[config.mk]
export PLATFORM = ihp-sg13g2
export DESIGN_NAME = bf_fetch_unit
export DESIGN_NICKNAME = d
export VERILOG_FILES = /design/src/rtl/bf_pkg.sv /design/src/rtl/bf_op_fifo.sv /design/src/rtl/bf_fetch_unit.sv
export SDC_FILE = /design/constraint.sdc
export NUM_CORES = 1
export LEC_CHECK = 0
export BUFFER_PORTS_ARGS = -buffer_cell sg13g2_buf_2
export CORE_ASPECT_RATIO = 0.5
export CORE_MARGIN = 20
export CORE_UTILIZATION = 45
export DETAILED_ROUTE_END_ITERATION = 6
export GPL_TIMING_DRIVEN = 0
export MAX_ROUTING_LAYER = Metal4
export PLACE_DENSITY = 0.73
export SETUP_SLACK_MARGIN = 0.4
export SLEW_MARGIN = 15
export SYNTH_ARGS = -nofsm -noshare
export SYNTH_HDL_FRONTEND = slang
export SYNTH_SLANG_ARGS = --single-unit
[constraint.sdc]
create_clock -name clk -period 1.9 [get_ports clk]
set_clock_uncertainty 0.15 [all_clocks]
set_input_delay 0.095 -clock clk [delete_from_list [all_inputs] [get_ports clk]]
set_output_delay 0.095 -clock clk [all_outputs]
set_load 0.005 [all_outputs]
[src/rtl/bf_pkg.sv]
// Shared opcode, character and FSM definitions for the BF fetch path.
package bf_pkg;

   localparam int OP_W = 4;

   typedef enum logic [OP_W-1:0] {
      OP_INC   = 4'd0,
      OP_DEC   = 4'd1,
      OP_RIGHT = 4'd2,
      OP_LEFT  = 4'd3,
      OP_LOOP  = 4'd4,
      OP_END   = 4'd5,
      OP_OUT   = 4'd6,
      OP_IN    = 4'd7,
      OP_HALT  = 4'd8
   } op_e;

   localparam logic [7:0] CH_INC   = 8'h2B;
   localparam logic [7:0] CH_DEC   = 8'h2D;
   localparam logic [7:0] CH_RIGHT = 8'h3E;
   localparam logic [7:0] CH_LEFT  = 8'h3C;
   localparam logic [7:0] CH_LOOP  = 8'h5B;
   localparam logic [7:0] CH_END   = 8'h5D;
   localparam logic [7:0] CH_OUT   = 8'h2E;
   localparam logic [7:0] CH_IN    = 8'h2C;
   localparam logic [7:0] CH_NUL   = 8'h00;

   typedef enum logic [1:0] {
      ST_IDLE,
      ST_REQ,
      ST_HALT
   } fetch_state_e;

   typedef struct packed {
      logic vld;
      op_e  op;
   } dec_t;

   // Anything outside the eight BF characters and NUL is a comment (vld=0).
   function automatic dec_t decode(input logic [7:0] b);
      dec_t d;
      d.vld = 1'b1;
      d.op  = OP_INC;
      case (b)
         CH_INC:   d.op = OP_INC;
         CH_DEC:   d.op = OP_DEC;
         CH_RIGHT: d.op = OP_RIGHT;
         CH_LEFT:  d.op = OP_LEFT;
         CH_LOOP:  d.op = OP_LOOP;
         CH_END:   d.op = OP_END;
         CH_OUT:   d.op = OP_OUT;
         CH_IN:    d.op = OP_IN;
         CH_NUL:   d.op = OP_HALT;
         default:  d.vld = 1'b0;
      endcase
      return d;
   endfunction

endpackage

[src/rtl/bf_op_fifo.sv]
// Show-ahead opcode FIFO with flush; head stays on the last shown entry when empty.
// Latency: a push is visible at the head the cycle after it is written.
// Backpressure: push is dropped when full, pop ignored when empty; flush wins over both.
module bf_op_fifo #(
   parameter int WIDTH = 12,
   parameter int DEPTH = 4
) (
   input  logic                     clk,
   input  logic                     rst_n,
   input  logic                     push,
   input  logic [WIDTH-1:0]         push_dat,
   input  logic                     pop,
   input  logic                     flush,
   output logic [WIDTH-1:0]         head_dat,
   output logic [$clog2(DEPTH):0]   count,
   output logic                     empty,
   output logic                     full
);

   localparam int AW    = $clog2(DEPTH);
   localparam int CNT_W = AW + 1;

   logic [WIDTH-1:0] mem [DEPTH];
   logic [AW-1:0]    wr_ptr;
   logic [AW-1:0]    rd_ptr;
   logic [WIDTH-1:0] head_q;
   logic             wr_en;
   logic             rd_en;

   assign empty    = (count == '0);
   assign full     = (count == CNT_W'(DEPTH));
   assign wr_en    = push && !full;
   assign rd_en    = pop && !empty;
   assign head_dat = empty ? head_q : mem[rd_ptr];

   always_ff @(posedge clk) begin
      if (rst_n && wr_en && !flush) begin
         mem[wr_ptr] <= push_dat;
      end
   end

   always_ff @(posedge clk) begin
      if (!rst_n) begin
         wr_ptr <= '0;
         rd_ptr <= '0;
         count  <= '0;
         head_q <= '0;
      end else begin
         head_q <= head_dat;
         if (flush) begin
            wr_ptr <= '0;
            rd_ptr <= '0;
            count  <= '0;
         end else begin
            if (wr_en) wr_ptr <= wr_ptr + AW'(1);
            if (rd_en) rd_ptr <= rd_ptr + AW'(1);
            case ({wr_en, rd_en})
               2'b10:   count <= count + CNT_W'(1);
               2'b01:   count <= count - CNT_W'(1);
               default: count <= count;
            endcase
         end
      end
   end

endmodule

[src/rtl/bf_fetch_unit.sv]
// BF instruction fetch: reads program bytes, decodes, drops comments, queues opcodes.
// Latency: byte acked in cycle N is at the FIFO head in N+1; one byte per 2 cycles max.
// Backpressure: no new request while the FIFO is full; redirect flushes and restarts.
module bf_fetch_unit
   import bf_pkg::*;
#(
   parameter int PC_W       = 8,
   parameter int FIFO_DEPTH = 4
) (
   input  logic              clk,
   input  logic              rst_n,
   input  logic              en,
   output logic              mem_req,
   output logic [PC_W-1:0]   mem_addr,
   input  logic              mem_ack,
   input  logic [7:0]        mem_rdata,
   output logic              instr_valid,
   input  logic              instr_ready,
   output logic [OP_W-1:0]   instr_op,
   output logic [PC_W-1:0]   instr_pc,
   input  logic              redirect_valid,
   input  logic [PC_W-1:0]   redirect_pc,
   output logic              halted
);

   localparam int ENT_W = OP_W + PC_W;
   localparam int CNT_W = $clog2(FIFO_DEPTH) + 1;

   fetch_state_e     state;
   logic [PC_W-1:0]  fetch_pc;
   dec_t             dec;
   logic             push_vld;
   logic             pop_vld;
   logic [ENT_W-1:0] push_dat;
   logic [ENT_W-1:0] head_dat;
   logic [CNT_W-1:0] fifo_cnt;
   logic             fifo_empty;
   logic             fifo_full;

   assign dec         = decode(mem_rdata);
   assign push_vld    = (state == ST_REQ) && mem_ack && dec.vld && !redirect_valid && !fifo_full;
   assign pop_vld     = instr_valid && instr_ready;
   assign push_dat    = {dec.op, fetch_pc};
   assign instr_valid = !fifo_empty;
   assign instr_op    = head_dat[ENT_W-1:PC_W];
   assign instr_pc    = head_dat[PC_W-1:0];

   bf_op_fifo #(
      .WIDTH (ENT_W),
      .DEPTH (FIFO_DEPTH)
   ) u_fifo (
      .clk      (clk),
      .rst_n    (rst_n),
      .push     (push_vld),
      .push_dat (push_dat),
      .pop      (pop_vld),
      .flush    (redirect_valid),
      .head_dat (head_dat),
      .count    (fifo_cnt),
      .empty    (fifo_empty),
      .full     (fifo_full)
   );

   always_ff @(posedge clk) begin
      if (!rst_n) begin
         state    <= ST_IDLE;
         fetch_pc <= '0;
         mem_req  <= 1'b0;
         mem_addr <= '0;
         halted   <= 1'b0;
      end else if (redirect_valid) begin
         // Redirect abandons any outstanding read; a same-cycle ack is dropped.
         state    <= ST_IDLE;
         fetch_pc <= redirect_pc;
         mem_req  <= 1'b0;
         halted   <= 1'b0;
      end else begin
         case (state)
            ST_IDLE: begin
               if (en && (fifo_cnt < CNT_W'(FIFO_DEPTH))) begin
                  state    <= ST_REQ;
                  mem_req  <= 1'b1;
                  mem_addr <= fetch_pc;
               end
            end
            ST_REQ: begin
               if (mem_ack) begin
                  mem_req <= 1'b0;
                  if (dec.vld && dec.op == OP_HALT) begin
                     state  <= ST_HALT;
                     halted <= 1'b1;
                  end else begin
                     state    <= ST_IDLE;
                     fetch_pc <= fetch_pc + PC_W'(1);
                  end
               end
            end
            default: begin
               state   <= ST_HALT;
               mem_req <= 1'b0;
            end
         endcase
      end
   end

endmodule
[ihp-sg13g2_excerpts/config.mk]
# Some lines of ihp-sg13g2/config.mk
# The design's config.mk overrides what is set with ?=.
export DONT_USE_CELLS += \
sg13g2_lgcp_1 \
sg13g2_sighold \
sg13g2_slgcp_1 \
sg13g2_dfrbp_2
export CORE_MARGIN ?= 17.5
export PLACE_DENSITY ?= 0.65
export MIN_ROUTING_LAYER    ?= Metal2
export MAX_ROUTING_LAYER    ?= Metal5
[ihp-sg13g2_excerpts/tech.lef]
# Some lines of ihp-sg13g2/lef/sg13g2_tech.lef
LAYER Metal1
  TYPE ROUTING ;
  DIRECTION HORIZONTAL ;
  PITCH 0.42 ;
  WIDTH 0.16 ;
END Metal1
LAYER Metal2
  TYPE ROUTING ;
  DIRECTION VERTICAL ;
  PITCH 0.48 ;
  WIDTH 0.20 ;
END Metal2
LAYER Metal3
  TYPE ROUTING ;
  DIRECTION HORIZONTAL ;
  PITCH 0.42 ;
  WIDTH 0.20 ;
END Metal3
LAYER Metal4
  TYPE ROUTING ;
  DIRECTION VERTICAL ;
  PITCH 0.48 ;
  WIDTH 0.20 ;
END Metal4
LAYER Metal5
  TYPE ROUTING ;
  DIRECTION HORIZONTAL ;
  PITCH 0.42 ;
  WIDTH 0.20 ;
END Metal5
# Some lines of ihp-sg13g2/lef/sg13g2_stdcell.lef
SITE CoreSite
  CLASS CORE ;
  SIZE 0.48 BY 3.78 ;
END CoreSite
[ihp-sg13g2_excerpts/setRC.tcl]
# Some lines of ihp-sg13g2/setRC.tcl
# Resistance in kohm and capacitance in pF, per um of wire. Final timing uses extracted values instead.
set_layer_rc -layer Metal2 -resistance 2.53519E-03 -capacitance 1.69121E-04
set_layer_rc -layer Metal3 -resistance 1.54329E-03 -capacitance 1.82832E-04
set_layer_rc -layer Metal4 -resistance 6.31424E-04 -capacitance 1.66454E-04
set_layer_rc -layer Metal5 -resistance 6.84051E-04 -capacitance 8.57431E-05
set_wire_rc -signal -resistance 2.07259E-03 -capacitance 1.73072E-04
set_wire_rc -clock -resistance 2.48603E-03 -capacitance 1.44812E-04
[ihp-sg13g2_excerpts/cells.lib]
/* Excerpt of the cell library that the flow read, with its values unchanged. Cells: for some kinds
   of gate, the type with the most instances after synthesis (run 1). It also covers part of the
   worst setup path after synthesis (run 1). Some of that path's arcs have their delay table, in
   full. Of an arc's conditions, only those that set its delay on the path are kept. Other cells,
   attributes and tables are omitted. */
/* ihp-sg13g2/lib/sg13g2_stdcell_typ_1p20V_25C.lib */
library (sg13g2_stdcell_typ_1p20V_25C) {
  delay_model : table_lookup;
  capacitive_load_unit (1,pf);
  leakage_power_unit : "1pW";
  time_unit : "1ns";
  voltage_unit : "1V";
  nom_temperature : 25;
  nom_voltage : 1.2;
  operating_conditions (sg13g2_stdcell_typ_1p20V_25C) {
    process : 1;
    temperature : 25;
    voltage : 1.2;
  }
  lu_table_template (TIMING_DELAY_7x7ds1) {
    variable_1 : input_net_transition;
    variable_2 : total_output_net_capacitance;
  }
  cell (sg13g2_a221oi_1) {
    area : 14.5152;
    pin (Y) {
      direction : "output";
      function : "!((A1*A2)+(B1*B2)+C1)";
      max_capacitance : 0.3;
      timing () {
        related_pin : "B2";
        timing_sense : negative_unate;
        timing_type : combinational;
        when : "(A1 * !A2 * B1 * !C1)";
        cell_rise (TIMING_DELAY_7x7ds1) {
          index_1 ("0.0186, 0.0966, 0.174, 0.3294, 0.6408, 1.263, 2.5074");
          index_2 ("0.001, 0.0234, 0.039, 0.0648, 0.108, 0.18, 0.3");
          values ( \
            "0.107336, 0.3069, 0.444153, 0.670791, 1.05023, 1.68157, 2.73412", \
            "0.136267, 0.33759, 0.475176, 0.70241, 1.08132, 1.71433, 2.76564", \
            "0.157489, 0.364341, 0.502094, 0.729024, 1.10886, 1.74051, 2.79396", \
            "0.190059, 0.415989, 0.55627, 0.784059, 1.16386, 1.79589, 2.8489", \
            "0.23475, 0.5061, 0.657984, 0.894278, 1.27707, 1.90975, 2.9628", \
            "0.292029, 0.639331, 0.81966, 1.08393, 1.48967, 2.13348, 3.18669", \
            "0.375875, 0.83052, 1.06028, 1.38107, 1.84952, 2.54799, 3.6347" \
          );
        }
      }
    }
    pin (A1) {
      direction : "input";
      capacitance : 0.00296655;
    }
    pin (A2) {
      direction : "input";
      capacitance : 0.00300247;
    }
    pin (B1) {
      direction : "input";
      capacitance : 0.00292453;
    }
    pin (B2) {
      direction : "input";
      capacitance : 0.00302059;
    }
    pin (C1) {
      direction : "input";
      capacitance : 0.0028559;
    }
  }
  cell (sg13g2_and2_1) {
    area : 9.072;
    cell_leakage_power : 137.61;
    pin (X) {
      direction : "output";
      function : "(A*B)";
      max_capacitance : 0.3;
    }
    pin (A) {
      direction : "input";
      capacitance : 0.00254256;
    }
    pin (B) {
      direction : "input";
      capacitance : 0.00253612;
    }
  }
  cell (sg13g2_dfrbpq_1) {
    area : 48.9888;
    cell_leakage_power : 510.516;
    pin (Q) {
      direction : "output";
      function : "IQ";
      max_capacitance : 0.3;
    }
    pin (CLK) {
      direction : "input";
      capacitance : 0.00276968;
    }
    pin (D) {
      direction : "input";
      capacitance : 0.00141962;
    }
    pin (RESET_B) {
      direction : "input";
      capacitance : 0.00508666;
    }
    ff (IQ,IQN) {
      clear : "RESET_B'";
      clocked_on : "CLK";
      next_state : "D";
    }
  }
  cell (sg13g2_mux2_1) {
    area : 18.144;
    cell_leakage_power : 246.339;
    pin (X) {
      direction : "output";
      function : "(!S*A0)+(S*A1)";
      max_capacitance : 0.3;
    }
    pin (A0) {
      direction : "input";
      capacitance : 0.00278055;
    }
    pin (A1) {
      direction : "input";
      capacitance : 0.00288461;
    }
    pin (S) {
      direction : "input";
      capacitance : 0.00505031;
    }
  }
  cell (sg13g2_nand2_1) {
    area : 7.2576;
    cell_leakage_power : 81.2456;
    pin (Y) {
      direction : "output";
      function : "!(A*B)";
      max_capacitance : 0.3;
    }
    pin (A) {
      direction : "input";
      capacitance : 0.00288593;
    }
    pin (B) {
      direction : "input";
      capacitance : 0.00297812;
    }
  }
  cell (sg13g2_nand3_1) {
    area : 9.072;
    pin (Y) {
      direction : "output";
      function : "!(A*B*C)";
      max_capacitance : 0.3;
      timing () {
        related_pin : "C";
        timing_sense : negative_unate;
        timing_type : combinational;
        cell_fall (TIMING_DELAY_7x7ds1) {
          index_1 ("0.0186, 0.0966, 0.174, 0.3294, 0.6408, 1.263, 2.5074");
          index_2 ("0.001, 0.0234, 0.039, 0.0648, 0.108, 0.18, 0.3");
          values ( \
            "0.0571511, 0.192513, 0.285443, 0.439264, 0.696317, 1.12471, 1.839", \
            "0.0828929, 0.223763, 0.317191, 0.471129, 0.728545, 1.15743, 1.87152", \
            "0.099889, 0.250183, 0.344842, 0.499122, 0.756678, 1.18554, 1.8998", \
            "0.123249, 0.295429, 0.395541, 0.55316, 0.811579, 1.24064, 1.95658", \
            "0.153729, 0.37037, 0.482429, 0.65214, 0.919915, 1.35218, 2.06685", \
            "0.191117, 0.4857, 0.621321, 0.817591, 1.11162, 1.56554, 2.29138", \
            "0.248953, 0.650458, 0.832689, 1.07665, 1.42319, 1.93123, 2.70611" \
          );
        }
      }
    }
    pin (A) {
      direction : "input";
      capacitance : 0.00287977;
    }
    pin (B) {
      direction : "input";
      capacitance : 0.00300949;
    }
    pin (C) {
      direction : "input";
      capacitance : 0.00297917;
    }
  }
  cell (sg13g2_nor2_1) {
    area : 7.2576;
    cell_leakage_power : 82.9235;
    pin (Y) {
      direction : "output";
      function : "!(A+B)";
      max_capacitance : 0.3;
    }
    pin (A) {
      direction : "input";
      capacitance : 0.00304068;
    }
    pin (B) {
      direction : "input";
      capacitance : 0.00291906;
    }
  }
}
# After elaboration in Yosys (flattened, before gate mapping)
# Memory sizes are Yosys's and may differ from the RTL's. A register that Yosys moved wholly into a read port is not among the register bits.
# Index checks and enable logic that the tools add are counted.
# totals
mem_count	1
reg_bits	39
ramBits	48
output_inout_bits	23
in_bits	22
latchBits	0
wordCells	79
romBits	0
# op_classes
n_mul	0
n_shift	0
order_cmp	1
n_mux	19
bitwise	2
eq_ne	16
reduce_logical	26
n_div	0
n_addsub	5
# mem_list
memory	depth	width	read_ports	rd_ports_with_merged_regs	wr	line	source
u_fifo.mem	4	12	1	1	1	bf_op_fifo.sv:23	logic [WIDTH-1:0] mem [DEPTH];
# op_table
cell	n
$eq 8x6->1 const B	6
$mux 8	4
$pmux 4 s8	1
$eq 8x7->1 const B	2
$mux 12	1
$logic_and 1x1->1	11
$mux 2	5
$reduce_and 3->1	3
$reduce_or 9->1	1
$add 8x1->8 const B	1
$logic_not 8->1	1
$ne 2x2->1 const B	3
$pmux 3 s2	1
$reduce_bool 2->1	3
$mux 1	5
$add 2x1->2 const B	2
$eq 2x1->1 const B	2
$eq 4x4->1 const B	1
$pmux 2 s2	1
$add 3x1->3 const B	1
$eq 3x3->1 const B	1
$logic_not 1->1	3
$logic_not 3->1	1
$lt 3x3->1 const B	1
other kinds (7)	8

# Depth between registers and ports, before layout
# Gate-level depths: netlist (run 1).
# logic_depth
ltp_word	11
ltp_mapped	7
mapped_depth_nobuf	6

# By module
# From an unflattened synthesis (run 1), not the netlist that was laid out.
# hier_totals
hier_cells	316
area_unflattened_um2	7538.7
# by_module_without_submodules
mod	cells_per_inst	area_per_inst_um2	n_inst
bf_op_fifo	208	5644.5	1
bf_fetch_unit	108	1894.2	1

# Least setup slack after synthesis (run 1)
# Ideal clock, no wire load.
# synth_timing
path_kind	in2reg
start	input port mem_rdata[7]
end	memory u_fifo.mem[0][9]
n_path_buf	1
slack_ns	0.405
arrival_ns	1.227
setup_ns	0.118
stages	7
cell_sequence	nand3b_1 > nor4_2 > a22oi_1 > a221oi_1 > nand3_1 > buf_4 > mux2_1
# synth_via
elab_chain_cells	11
word_cells_on_any_way	20
classes_between	eq/ne (8); mux (4); reduce/logical (8)
# synth_lines
element	line	source
start, declared	bf_fetch_unit.sv:16	input logic [7:0] mem_rdata,
$eq 8x6->1, or another cell as far along	bf_pkg.sv:44	case (b)
$reduce_or 9->1 (no source line)	n/a	
$mux 1	bf_pkg.sv:44	
$logic_and 1x1->1 (3 in series)	bf_fetch_unit.sv:41	assign push_vld = (state == ST_REQ) && mem_ack && dec.vld && !redirect_valid && !fifo_full;
$logic_and 1x1->1	bf_op_fifo.sv:32	assign wr_en = push && !full;
$logic_and 1x1->1 (2 in series)	bf_op_fifo.sv:37	if (rst_n && wr_en && !flush) begin
$mux 1	bf_op_fifo.sv:37	
$mux 1 (not written as such)	bf_op_fifo.sv:38	mem[wr_ptr] <= push_dat;
end, declared	bf_op_fifo.sv:23	
# Parallel ways exist; a longest one is shown, timed or not.

# Worst setup path in the final report (run 1)
# layout_timing
start	register state[0]
end	memory u_fifo.mem[3][4]
# layout_via
elab_chain_cells	10
# layout_lines
element	line	source
start, declared	bf_fetch_unit.sv:29	fetch_state_e state;
start signal, assigned	bf_fetch_unit.sv:66	state <= ST_IDLE;
start signal, assigned	bf_fetch_unit.sv:73	state <= ST_IDLE;
start signal, assigned	bf_fetch_unit.sv:81	state <= ST_REQ;
$eq 2x1->1	bf_fetch_unit.sv:41	
$logic_and 1x1->1 (4 in series)	bf_fetch_unit.sv:41	
$logic_and 1x1->1	bf_op_fifo.sv:32	
$logic_and 1x1->1 (2 in series)	bf_op_fifo.sv:37	
$mux 1	bf_op_fifo.sv:37	
$mux 1 (not written as such)	bf_op_fifo.sv:38	
# No other way between the ends.

# Cells and area after synthesis (run 1), for the excerpt's cell types
# synth_cells_by_type
cell	n	area_um2
dfrbpq_1	88	4311.0
mux2_1	68	1233.8
and2_1	24	217.7
nand2_1	15	108.9
nor2_1	15	108.9
nand3_1	10	90.7
a221oi_1	3	43.5
other types (21)	116	1520.4
all cells	339	7634.9

# Cell delays on the worst setup path before layout (run 1)
# Ideal clock, no wire load.
# synth_launch
path_kind	in2reg
input_arrival_ns	0.0950
# synth_arcs
cell	pins	edges	input_transition_ns	load_pF	arc_delay_ns
nand3b_1	A_N to Y	fall to fall	0.0000	0.0115	0.1334
nor4_2	C to Y	fall to rise	0.1203	0.0032	0.1332
a22oi_1	A2 to Y	rise to fall	0.0981	0.0145	0.1408
a221oi_1	B2 to Y	fall to rise	0.1156	0.0124	0.2446
nand3_1	C to Y	rise to fall	0.2250	0.0136	0.1958
buf_4	A to X	fall to fall	0.1482	0.0500	0.1516
mux2_1	S to X	fall to rise	0.0556	0.0014	0.1326
# synth_path_end
arrival_ns	1.2271
required_ns	1.6316
slack_ns	0.4046

==> results of run 1 <==
logic make-up after synthesis:
group | synth area share [%]
and+or+nand+nor | 12.0
DFF | 56.5
buffers and inverters | 2.78
xor gates and xnor gates | 2.09
AOI/OAI and AO/OA | 4.47
muxes | 22.1
other | 0.0951
layer usage:
layer,routed length [um],share of wire (%)
Metal4,714,4.8
Metal2,7660,51
Metal5,0,0
Metal3,6640,44
final timing paths:
kind                                    from                to  slack, ns  depth (start not counted)
worst max-delay path                state[0]  u_fifo.mem[3][4]       0.42                         11
worst max register to register      state[0]  u_fifo.mem[3][4]       0.42                         11
worst min register to register        halted            halted       0.14                          2
worst min-delay path            mem_rdata[7]  u_fifo.mem[3][9]       0.06                          4
per-stage QoR:
stage               power, W  hold slack, ns
floorplan            0.00263          0.0768
global placement     0.00267           0.123
detailed placement   0.00268           0.131
CTS                  0.00456          0.0459
global route         0.00465          0.0689
finish               0.00455          0.0554
sequential cells by signal, summed over array words and instances (netlist names), named ones only:
register       cells
mem_addr           8
u_fifo.count       3
state              2
u_fifo.mem        48
halted             1
fetch_pc           8
u_fifo.head_q     12
u_fifo.rd_ptr      2
u_fifo.wr_ptr      2
worst register-to-register path, stage by stage, from the launching register on:
cell	delay, ns
dfrbpq_2	0.20
nand2_2	0.06
nor2_2	0.08
nand2_2	0.05
a221oi_1	0.09
buf_2	0.13
nand3_1	0.12
buf_1	0.11
buf_2	0.08
buf_1	0.06
buf_2	0.09
mux2_1	0.14
cell usage after synthesis, drive strengths merged, types with 2 or more instances:
cell type | count | area share, %
nand3b | 3 | 0.50
xnor2 | 3 | 0.57
mux4 | 12 | 6.0
o21ai | 12 | 1.4
nand4 | 5 | 0.71
xor2 | 8 | 1.5
inv | 11 | 0.78
a221oi | 3 | 0.57
dfrbpq | 88 | 56
nor3 | 4 | 0.48
a22oi | 2 | 0.28
and2 | 24 | 2.9
buf | 17 | 2.0
nand2b | 7 | 0.83
nand3 | 10 | 1.2
nor4 | 8 | 1.7
mux2 | 68 | 16
nor2 | 15 | 1.4
a21oi | 15 | 1.9
nor2b | 4 | 0.48
a21o | 2 | 0.33
nand2 | 15 | 1.4
cell type report:
type / instances / area, um2 / area share, %
inverters: 11 / 59.9 / 0.586
clock inverters: 8 / 43.5 / 0.426
multi-input cells: 222 / 3130 / 30.6
clock buffers: 17 / 749 / 7.33
repair buffers: 100 / 1100 / 10.7
tie cells: 88 / 639 / 6.25
plain buffers: 17 / 189 / 1.85
flip-flops and latches: 88 / 4320 / 42.2
power groups by stage:
stage	Sequential, W	Clock, W	Combinational (W)
after floorplan	0.00256	0	0.0000676
after global placement	0.00256	0	0.000108
after detailed placement	0.00256	0	0.000116
after CTS	0.00254	0.00188	0.000140
after global routing	0.00254	0.00194	0.000166
final	0.00254	0.00186	0.000149
layout by cell type (no fill, tap or decap), drive strengths merged, types with 10 or more instances in the layout:
cell and instances:
buf 116, tiehi 88, dfrbpq 88, mux2 68, and2 24, inv 19
dlygate4sd3 17, a21oi 15, nor2 15, nand2 15, mux4 12, o21ai 12
nand3 10
repair_timing:
action | 4_1_cts | 5_1_grt
setup buffers | 14 | 9
hold buffers | 18 | 0
gates resized for setup | 26 | 19
endpoints found under the setup margin | 56 | 51
endpoints found under the hold margin | 26 | 0
pin swaps | 8 | 9
==> impl_metrics.tcl, run 1 <==
set metrics [dict create \
    holdCritPathClass "in -> reg" \
    htreeDepth 4 \
    antenna_found_initial 0 \
    numCtsBuffers 17 \
    synthesis.yosys.warnings 1 \
    power_frac_seq_pct 55.8 \
    synth_sequential_area_ratio_pct 56.5 \
    cts_tree "done" \
    total_internal_power_w 0.00387 \
    globalRouteTotalUtil_pct 9.31 \
    grt_pass1_vias 3313 \
    diode_insertion_count_for_antenna_repair 0 \
    detailroute.via_count 3020 \
    wire_per_inst_um 27.3 \
    ys_seq_elements 88 \
    grt-ovfl-total 0 \
    final_period_minus_worst_setup_slack_ns 1.48 \
    n_fill_cell 734 \
    globalRoutemetal4Util_pct 0.106 \
    start_util_pct 47.8 \
    utilization_pct 64.0 \
    syn_to_final_growth_pct 33.9 \
    critPathCaptureType "flip-flop" \
    worstMarginPinSlew_ns 0.337 \
    power.share.switching_pct 15.0 \
    setup-violations-final 0 \
    drt_pass1_iterations 4 \
    postSynthAreaPerCell_um2 22.5 \
    syn_area_um2 7630 \
    leakage_nw 441 \
    power.combinational.fraction_pct 3.3 \
    critical_path_required_ns 1.93 \
    grt_setup_unrepaired "yes" \
    die_height_um 132 \
    pin_count_of_the_biggest_net_entering_global_routing 17 \
    failed_checks "max-fanout violations" \
    timing.critical_path.arrival_ns 1.51 \
    worst_path_dominant_cell_family "buffers and inverters" \
    drt.antenna.violating_nets 0 \
    critical-path-top-cell-by-count "buf_2" \
    grt_use_metal2_pct 16.2 \
    fin_setup_tns_ns 0 \
    ys.flop_type "dfrbpq_1" \
    first_pass_grt_wire_length_um 22300 \
    io_pins 45 \
    final-hold-violation-count 0 \
    floorplan.tapcells 0 \
    drive_gt1_share_pct 17.4 \
    max-clock-path-buffers 2 \
    floorplan.die.width_um 224 \
    post_dp_cell_area_um2 8770 \
    drc 0 \
    final-max-slew-violation-count 0 \
    critical_path.startpoint_type "flip-flop" \
    core_um2 16000 \
    max_slew_margin_pct 86.6 \
    timing.max_cap.violations 0 \
    yosys.cell_types.count 28 \
    globalplace.congestion 0.578 \
    power_density_nw_per_um2 445 \
    cell_at_the_slowest_stage_of_the_critical_path "dfrbpq_2" \
    setup.worst_path.class "reg -> reg" \
    critical_path_buffer_and_inverter_count 5 \
    p_sw_w 0.000682 \
    cts-root-buf "buf_8" \
    timing.critical_path.cells "nand2_2 > nor2_2 > nand2_2 > a221oi_1 > buf_2 > nand3_1 > buf_1 > buf_2 > buf_1 > buf_2 > mux2_1" \
    cts.sinks 88 \
    global_route.peak_usage_layer "Metal2" \
    placement_rows 23 \
    final_nets 567 \
    max_fanout_violation_count 1 \
    critical-path-max-stage-delay_ns 0.20 \
    drt_iter0_drc 208 \
    synthCells 339 \
    dp_slack_ns -0.281 \
    clkPwrFrac_pct 40.9 \
    worst_skew_pair_later_pin_latency_ns 0.30 \
    post-dp-hpwl_um 10700 \
    critical_path.max_fanout 4 \
    post-route-worst-setup-slack_ns 0.421 \
    placement.io_buffers 43 \
    post-route-period-util_pct 77.8 \
    grt_util_metal3_pct 11.0 \
    vias_per_cell 5.48 \
    die_area_um2 29600 \
    outcome "finished with violations" \
    dpl.cell_count 485 \
    fmax_ghz 0.676 \
    route.final.wire_length_um 15000 \
    stdcell_area_um2 10200 \
    final_cell_count_no_fill 551 \
    clkTransAtPathRegs_ns 0.03 \
    vdd_drop_max_v 0.0104 \
]
Note: power is estimated with default switching activity, not from simulation.
==> run 2, diff against run 1 <==
--- a/config.mk
+++ b/config.mk
@@ -5,6 +5,7 @@
 export SDC_FILE = /design/constraint.sdc
 export NUM_CORES = 1
 export LEC_CHECK = 0
+export ABC_AREA = 1
 export BUFFER_PORTS_ARGS = -buffer_cell sg13g2_buf_2
 export CORE_ASPECT_RATIO = 0.5
 export CORE_MARGIN = 20
@@ -12,7 +13,7 @@
 export DETAILED_ROUTE_END_ITERATION = 6
 export GPL_TIMING_DRIVEN = 0
 export MAX_ROUTING_LAYER = Metal4
-export PLACE_DENSITY = 0.73
+export PLACE_DENSITY = 0.76
 export SETUP_SLACK_MARGIN = 0.4
 export SLEW_MARGIN = 15
 export SYNTH_ARGS = -nofsm -noshare
==> constraint.sdc (replaced) <==
create_clock -name clk -period 1.3 [get_ports clk]
set_clock_uncertainty 0.15 [all_clocks]
set_input_delay 0.065 -clock clk [delete_from_list [all_inputs] [get_ports clk]]
set_output_delay 0.065 -clock clk [all_outputs]
set_load 0.005 [all_outputs]
==> run 2 against run 1 <==
The flow finishes with violations (negative hold slack, max-fanout violations, negative setup slack); worst hold slack worse by 0.12 ns; critical path depth increased by 4; global-route usage up 3.3 points; final cell count up 50%.
==> impl_metrics.tcl, run 2 <==
set metrics [dict create \
    globalRouteTotalUtil_pct 12.6 \
    critical-path-top-cell-by-count "buf_1" \
    critPathCaptureType "flip-flop" \
    holdCritPathClass "in -> reg" \
    dp_slack_ns -0.431 \
    final-max-slew-violation-count 0 \
    drc 0 \
    timing.critical_path.arrival_ns 1.56 \
    worst-r2r-cell-count 15 \
    grt_pass1_vias 4652 \
    grt_setup_unrepaired "yes" \
    worstHoldPathCells 4 \
    final_period_minus_worst_setup_slack_ns 1.55 \
    floorplan.tapcells 0 \
    detailroute.via_count 4825 \
    cts-hold-fix-buffers 15 \
    worstMarginPinSlew_ns 0.289 \
    final_cell_count_no_fill 829 \
    metal2_length_um 11300 \
    drt_iter0_drc 441 \
    regMostFlops "u_fifo.mem" \
    post-route-period-util_pct 119 \
    outcome "finished with violations" \
    placement_rows 24 \
    synthMostInstantiatedCell "o21ai_1" \
    synth_commonest_cells "o21ai_1, dfrbpq_1, nand2_1, nor2_1, inv_1" \
    clkPwrFrac_pct 41.3 \
    drive_gt1_share_pct 33.2 \
    htreeDepth 4 \
    die_height_um 134 \
    pin_count_of_the_biggest_net_entering_global_routing 17 \
    drt.antenna.violating_nets 0 \
    cell_at_the_slowest_stage_of_the_critical_path "dfrbpq_2" \
    final_nets 838 \
    first_pass_grt_wire_length_um 31600 \
    critical_path_buffer_and_inverter_count 10 \
    n_fill_cell 624 \
    max_fanout_violation_count 1 \
    drt_pass1_iterations 5 \
    synthCells 521 \
    start_util_pct 46.7 \
    power_density_nw_per_um2 543 \
    wire_per_inst_um 26.6 \
    synthesis.yosys.warnings 1 \
    placement.io_buffers 44 \
    total_internal_power_w 0.00576 \
    grt-ovfl-total 0 \
    fmax_ghz 0.645 \
    flip_flop_count_of_the_largest_register_all_copies_and_words_added 48 \
    cts.sinks 88 \
    die_area_um2 30500 \
    timing.critical_path.to "u_fifo.head_q[3]" \
    floorplan.die.width_um 228 \
    metal4_length_um 1780 \
    cts-root-buf "buf_8" \
    most_frequent_standard_cell_in_the_layout_excluding_fill_and_tap_cells "o21ai_1" \
    timing.rr.end "u_fifo.head_q[3]" \
    critical_path_required_ns 1.31 \
    numCtsBuffers 17 \
    syn_to_final_growth_pct 59.1 \
    critical-path-max-stage-delay_ns 0.20 \
    core_um2 17000 \
    wl_metal3_um 8970 \
    leakage_nw 407 \
    final.hold.worst_slack_ns -0.0668 \
    globalplace.congestion 0.609 \
    reg.largest.list "u_fifo.mem x48, u_fifo.head_q x12" \
    worst_path_dominant_cell_family "buffers and inverters" \
    dpl.cell_count 675 \
    antenna_found_initial 0 \
    io_pins 45 \
    max_slew_margin_pct 88.5 \
    postSynthAreaPerCell_um2 15.2 \
    critical_path.max_fanout 6 \
    cp.depth 15 \
    power.share.switching_pct 16.1 \
    post_dp_cell_area_um2 9380 \
    worst_skew_pair_later_pin_latency_ns 0.30 \
    yosys.area.top_type_share_pct 54.3 \
    setup-violations-final 77 \
    layout.cells.most_common_list "o21ai_1, tiehi, buf_1" \
    critical_path.startpoint_type "flip-flop" \
    cts_tree "done" \
    synthTopCellsByArea "dfrbpq_1, o21ai_1, nand2_1" \
    utilization_pct 74.4 \
    power_frac_seq_pct 54.3 \
    ys.flop_type "dfrbpq_1" \
    timing.max_cap.violations 0 \
    route.final.wire_length_um 22100 \
    stdcell_area_um2 12600 \
    timing.reg2reg.setup_slack_ns -0.25 \
    ys_seq_elements 88 \
    max-clock-path-buffers 2 \
    post-route-worst-setup-slack_ns -0.251 \
    syn_area_um2 7940 \
    vdd_drop_max_v 0.0403 \
    yosys.cell_types.count 27 \
    final-hold-violation-count 4 \
    power.combinational.fraction_pct 4.4 \
    diode_insertion_count_for_antenna_repair 0 \
    vias_per_cell 5.82 \
    setup.worst_path.class "reg -> reg" \
    p_sw_w 0.00110 \
    synth_top_area_cell "dfrbpq_1" \
    failed_checks "negative hold slack, max-fanout violations, negative setup slack" \
    clkTransAtPathRegs_ns 0.03 \
    synth_sequential_area_ratio_pct 54.3 \
    timing.critical_path.cells "buf_8 > inv_8 > buf_16 > buf_16 > buf_8 > a21oi_2 > o21ai_1 > o21ai_1 > nor2_2 > buf_1 > buf_1 > buf_1 > buf_1 > buf_2 > nor3_2" \
    post-dp-hpwl_um 12300 \
]
-- run 2: repair_timing --
item | in CTS | in global routing
pin swaps | 46 | 50
gates resized for setup | 133 | 80
endpoints found under the hold margin | 28 | 4
endpoints found under the setup margin | 98 | 102
setup buffers | 84 | 23
-- run 2: how the worst min path moves through the flow --
stage	startpoint	end	slack, ns
floorplan	redirect_pc[4]	fetch_pc[4]	0.04
global placement	redirect_pc[0]	fetch_pc[0]	0.10
detailed placement	redirect_pc[0]	fetch_pc[0]	0.11
CTS	mem_rdata[0]	u_fifo.mem[0][9]	-0.08
global route	mem_rdata[0]	u_fifo.mem[2][9]	-0.06
finish	mem_rdata[0]	u_fifo.mem[2][9]	-0.07
-- run 2: tightest hold or removal path, delay by kind of cell --
family	cells	cell delay, ns
AND/OR/NAND/NOR	2	0.13
AO/OA/AOI/OAI	1	0.07
buffers and inverters	1	0.07
-- run 2: logic make-up (layout without fill, tap and decap cells) --
group / after synthesis / count (layout) / synth area share, %
and+or+nand+nor: 208 / 208 / 21.1
AOI/OAI and AO/OA: 141 / 141 / 16.5
DFF: 88 / 88 / 54.3
buffers and inverters: 83 / 304 / 8.05
other: 1 / 88 / 0.0914
-- run 2: final cells by class --
| class | count | area, um2 | area share [%] |
|---|---|---|---|
| inverter | 57 | 367 | 2.90 |
| sequential | 88 | 4330 | 34.2 |
| tie | 88 | 639 | 5.06 |
| clock inverter | 8 | 43.5 | 0.345 |
| timing repair buffer | 189 | 2520 | 19.9 |
| clock buffer | 24 | 800 | 6.33 |
| buffer | 26 | 513 | 4.06 |
| multi-input combinational | 349 | 3430 | 27.1 |
-- run 2: power groups by stage --
stage | combinational, W | sequential, W | clock, W
floorplan | 0.000112 | 0.00376 | 0
global route | 0.000333 | 0.00373 | 0.00296
global placement | 0.000184 | 0.00376 | 0
detailed placement | 0.000191 | 0.00376 | 0
CTS | 0.000265 | 0.00372 | 0.00282
finish | 0.000305 | 0.00373 | 0.00283
-- run 2: per-layer routing --
layer / GRT usage, % / share of wire, % / vias to the layer above
Metal4: 0.489 / 8.0 / 0
Metal2: 23.2 / 51 / 2226
Metal3: 13.8 / 41 / 295
Metal1: - / - / 2304
Metal5: - / 0 / -
-- run 2: through the flow --
stage,hold WS (ns),TNS [ns],total power (W)
5_1_grt,-0.0646,-17.09,0.00702
2_1_floorplan,0.0367,0,0.00387
4_1_cts,-0.0843,-5.46,0.00681
3_5_place_dp,0.114,-21.37,0.00395
3_3_place_gp,0.105,-8.19,0.00394
6_report,-0.0668,-11.05,0.00686
==> run 3, diff against run 2 <==
--- a/config.mk
+++ b/config.mk
@@ -14,6 +14,7 @@
 export GPL_TIMING_DRIVEN = 0
 export MAX_ROUTING_LAYER = Metal4
 export PLACE_DENSITY = 0.76
+export REMOVE_ABC_BUFFERS = 1
 export SETUP_SLACK_MARGIN = 0.4
 export SLEW_MARGIN = 15
 export SYNTH_ARGS = -nofsm -noshare
==> run 3 against run 2 <==
The flow still finishes with violations (negative hold slack, max-fanout violations, negative setup slack); clock power fell by 2%; first-iteration DRC count up 11%; die area unchanged; worst hold slack got worse by 0.0081 ns; fmax grew 0.46%; setup slack better by 0.0072 ns; combinational power is 5% higher; final cell count fell by 3.9%; clock-buffer cell count decreased by 7; critical endpoint is now u_fifo.mem[0][0]; largest power group unchanged; highest routed layer unchanged.
==> impl_metrics.tcl, run 3 (synthesized netlist as in run 2, its figures left out) <==
set metrics [dict create \
    final.hold.worst_slack_ns -0.0749 \
    floorplan.die.width_um 228 \
    power_density_nw_per_um2 559 \
    diode_insertion_count_for_antenna_repair 0 \
    final_period_minus_worst_setup_slack_ns 1.54 \
    drive_gt1_share_pct 30.6 \
    failed_checks "negative hold slack, max-fanout violations, negative setup slack" \
    timing.max_cap.violations 0 \
    stdcell_area_um2 12200 \
    grt_use_metal2_pct 23.2 \
    syn_to_final_growth_pct 53.3 \
    clkTransAtPathRegs_ns 0.03 \
    critical_path.startpoint_type "flip-flop" \
    worst_skew_pair_later_pin_latency_ns 0.30 \
    numCtsBuffers 17 \
    critPathCaptureType "flip-flop" \
    wire_per_inst_um 29.2 \
    fmax_ghz 0.648 \
    holdCritPathClass "in -> reg" \
    io_pins 45 \
    floorplan.tapcells 0 \
    reg.largest.list "u_fifo.mem x48, u_fifo.head_q x12" \
    drt_iter0_drc 488 \
    post-route-worst-setup-slack_ns -0.244 \
    timing.rr.end "u_fifo.mem[0][0]" \
    critPathLaunch "state[0]" \
    max_slew_margin_pct 88.5 \
    drc 0 \
    post-dp-hpwl_um 11600 \
    grt_util_metal3_pct 12.3 \
    flip_flop_count_of_the_largest_register_all_copies_and_words_added 48 \
    timing.critical_path.to "u_fifo.mem[0][0]" \
    globalRouteTotalUtil_pct 12.0 \
    htreeDepth 4 \
    start_util_pct 46.7 \
    dp_slack_ns -0.650 \
    max_fanout_violation_count 1 \
    post_dp_cell_area_um2 8960 \
    drt.antenna.violating_nets 0 \
    final-hold-violation-count 2 \
    antenna_found_initial 0 \
    placement.io_buffers 44 \
    setup-violations-final 75 \
    cell_at_the_slowest_stage_of_the_critical_path "dfrbpq_2" \
    setup.worst_path.class "reg -> reg" \
    placement_rows 24 \
    critical_path_required_ns 1.30 \
    vdd_drop_max_v 0.0136 \
    die_height_um 134 \
    final_nets 813 \
    route.final.wire_length_um 23200 \
    final-max-slew-violation-count 0 \
    worstMarginPinSlew_ns 0.288 \
    grt-ovfl-total 0 \
    pin_count_of_the_biggest_net_entering_global_routing 17 \
    globalplace.congestion 0.599 \
    timing.critical_path.cells "inv_2 > nor3_2 > nand2_2 > a21oi_2 > nand2_2 > inv_4 > nand4_1 > buf_2 > buf_2 > buf_8 > o21ai_1" \
    critical-path-max-stage-delay_ns 0.19 \
    critical_path.max_fanout 8 \
    layout.cells.most_common_list "o21ai_1, tiehi, dfrbpq_1" \
    post-route-period-util_pct 119 \
    globalRoutemetal4Util_pct 0.282 \
    grt_setup_unrepaired "yes" \
    regMostFlops "u_fifo.mem" \
    vias_per_cell 6.17 \
    timing.rr.start "state[0]" \
    timing.critical_path.arrival_ns 1.54 \
    cts-root-buf "buf_8" \
    global_route.peak_usage_layer "Metal2" \
    detailroute.via_count 4914 \
    drt_pass1_iterations 4 \
    first_pass_grt_wire_length_um 29900 \
    cts.sinks 88 \
    worst-r2r-cell-count 11 \
    most_frequent_standard_cell_in_the_layout_excluding_fill_and_tap_cells "o21ai_1" \
    cts_tree "done" \
    die_area_um2 30500 \
    grt_pass1_vias 4436 \
    cts-hold-fix-buffers 17 \
    max-clock-path-buffers 2 \
    timing.reg2reg.setup_slack_ns -0.24 \
    outcome "finished with violations" \
    core_um2 17000 \
    leakage_nw 430 \
]
[run 3: cell types whose count changed in the layout (fill, tap and decap cells not counted), sizes merged]
cell         delta
buf            -34
dlygate4sd3     +2
[run 3: layout make-up]
| class | count | area, um2 |
|---|---|---|
| Clock buffer | 17 | 749 |
| Clock inverter | 8 | 43.5 |
| Fill cell | 634 | 4810 |
| Inverter | 57 | 385 |
| Multi-Input combinational cell | 349 | 3350 |
| Sequential cell | 88 | 4330 |
| Tie cell | 88 | 639 |
| Timing Repair Buffer | 190 | 2680 |
[run 3: worst min-delay path by stage]
| stage | startpoint | end | slack [ns] | cells past startpoint |
|---|---|---|---|---|
| 6_report | en | state[0] | -0.07 | 4 |
| 5_1_grt | en | state[0] | -0.09 | 4 |
| 4_1_cts | en | state[0] | -0.12 | 4 |
| 3_5_place_dp | redirect_pc[0] | fetch_pc[0] | 0.11 | 3 |
| 3_3_place_gp | redirect_pc[0] | fetch_pc[0] | 0.11 | 3 |
| 2_1_floorplan | rst_n | fetch_pc[3] | 0.002 | 2 |
[run 3: metal layers]
metal	vias to the layer above	routed length, um
Metal1	2247	-
Metal2	2341	12200
Metal3	326	8800
Metal5	-	0
Metal4	0	2200
[run 3: repair_timing]
item,in CTS,in global routing
setup buffers,74,12
endpoints found under the hold margin,34,4
resized for setup,173,77
pin swaps,44,28
endpoints found under the setup margin,101,102
[run 3: report_power, final]
group	switching (W)	internal (W)	total (W)
clock	0.000897	0.00186	0.00276
sequential	0.0000166	0.00371	0.00373
combinational	0.000187	0.000133	0.000320
total	0.00110	0.00570	0.00681
[run 3: per-stage QoR]
step	TNS, ns	util (%)	hold WS, ns	cells	power [W]
after floorplan	-17.24	-	0.00207	582	0.00385
after global placement	-54.46	50.9	0.107	626	0.00393
after detailed placement	-34.74	52.8	0.107	669	0.00394
after CTS	-2.44	68.2	-0.115	785	0.00675
after global routing	-16.76	71.7	-0.0926	797	0.00693
final	-11.68	71.7	-0.0749	797	0.00681
[run 3: critical path: cells and delay by family (launching register included)]
family | cells | cell delay (ns)
AO/OA/AOI/OAI | 2 | 0.21
buffers and inverters | 5 | 0.43
AND/OR/NAND/NOR | 4 | 0.41
flip-flops | 1 | 0.19
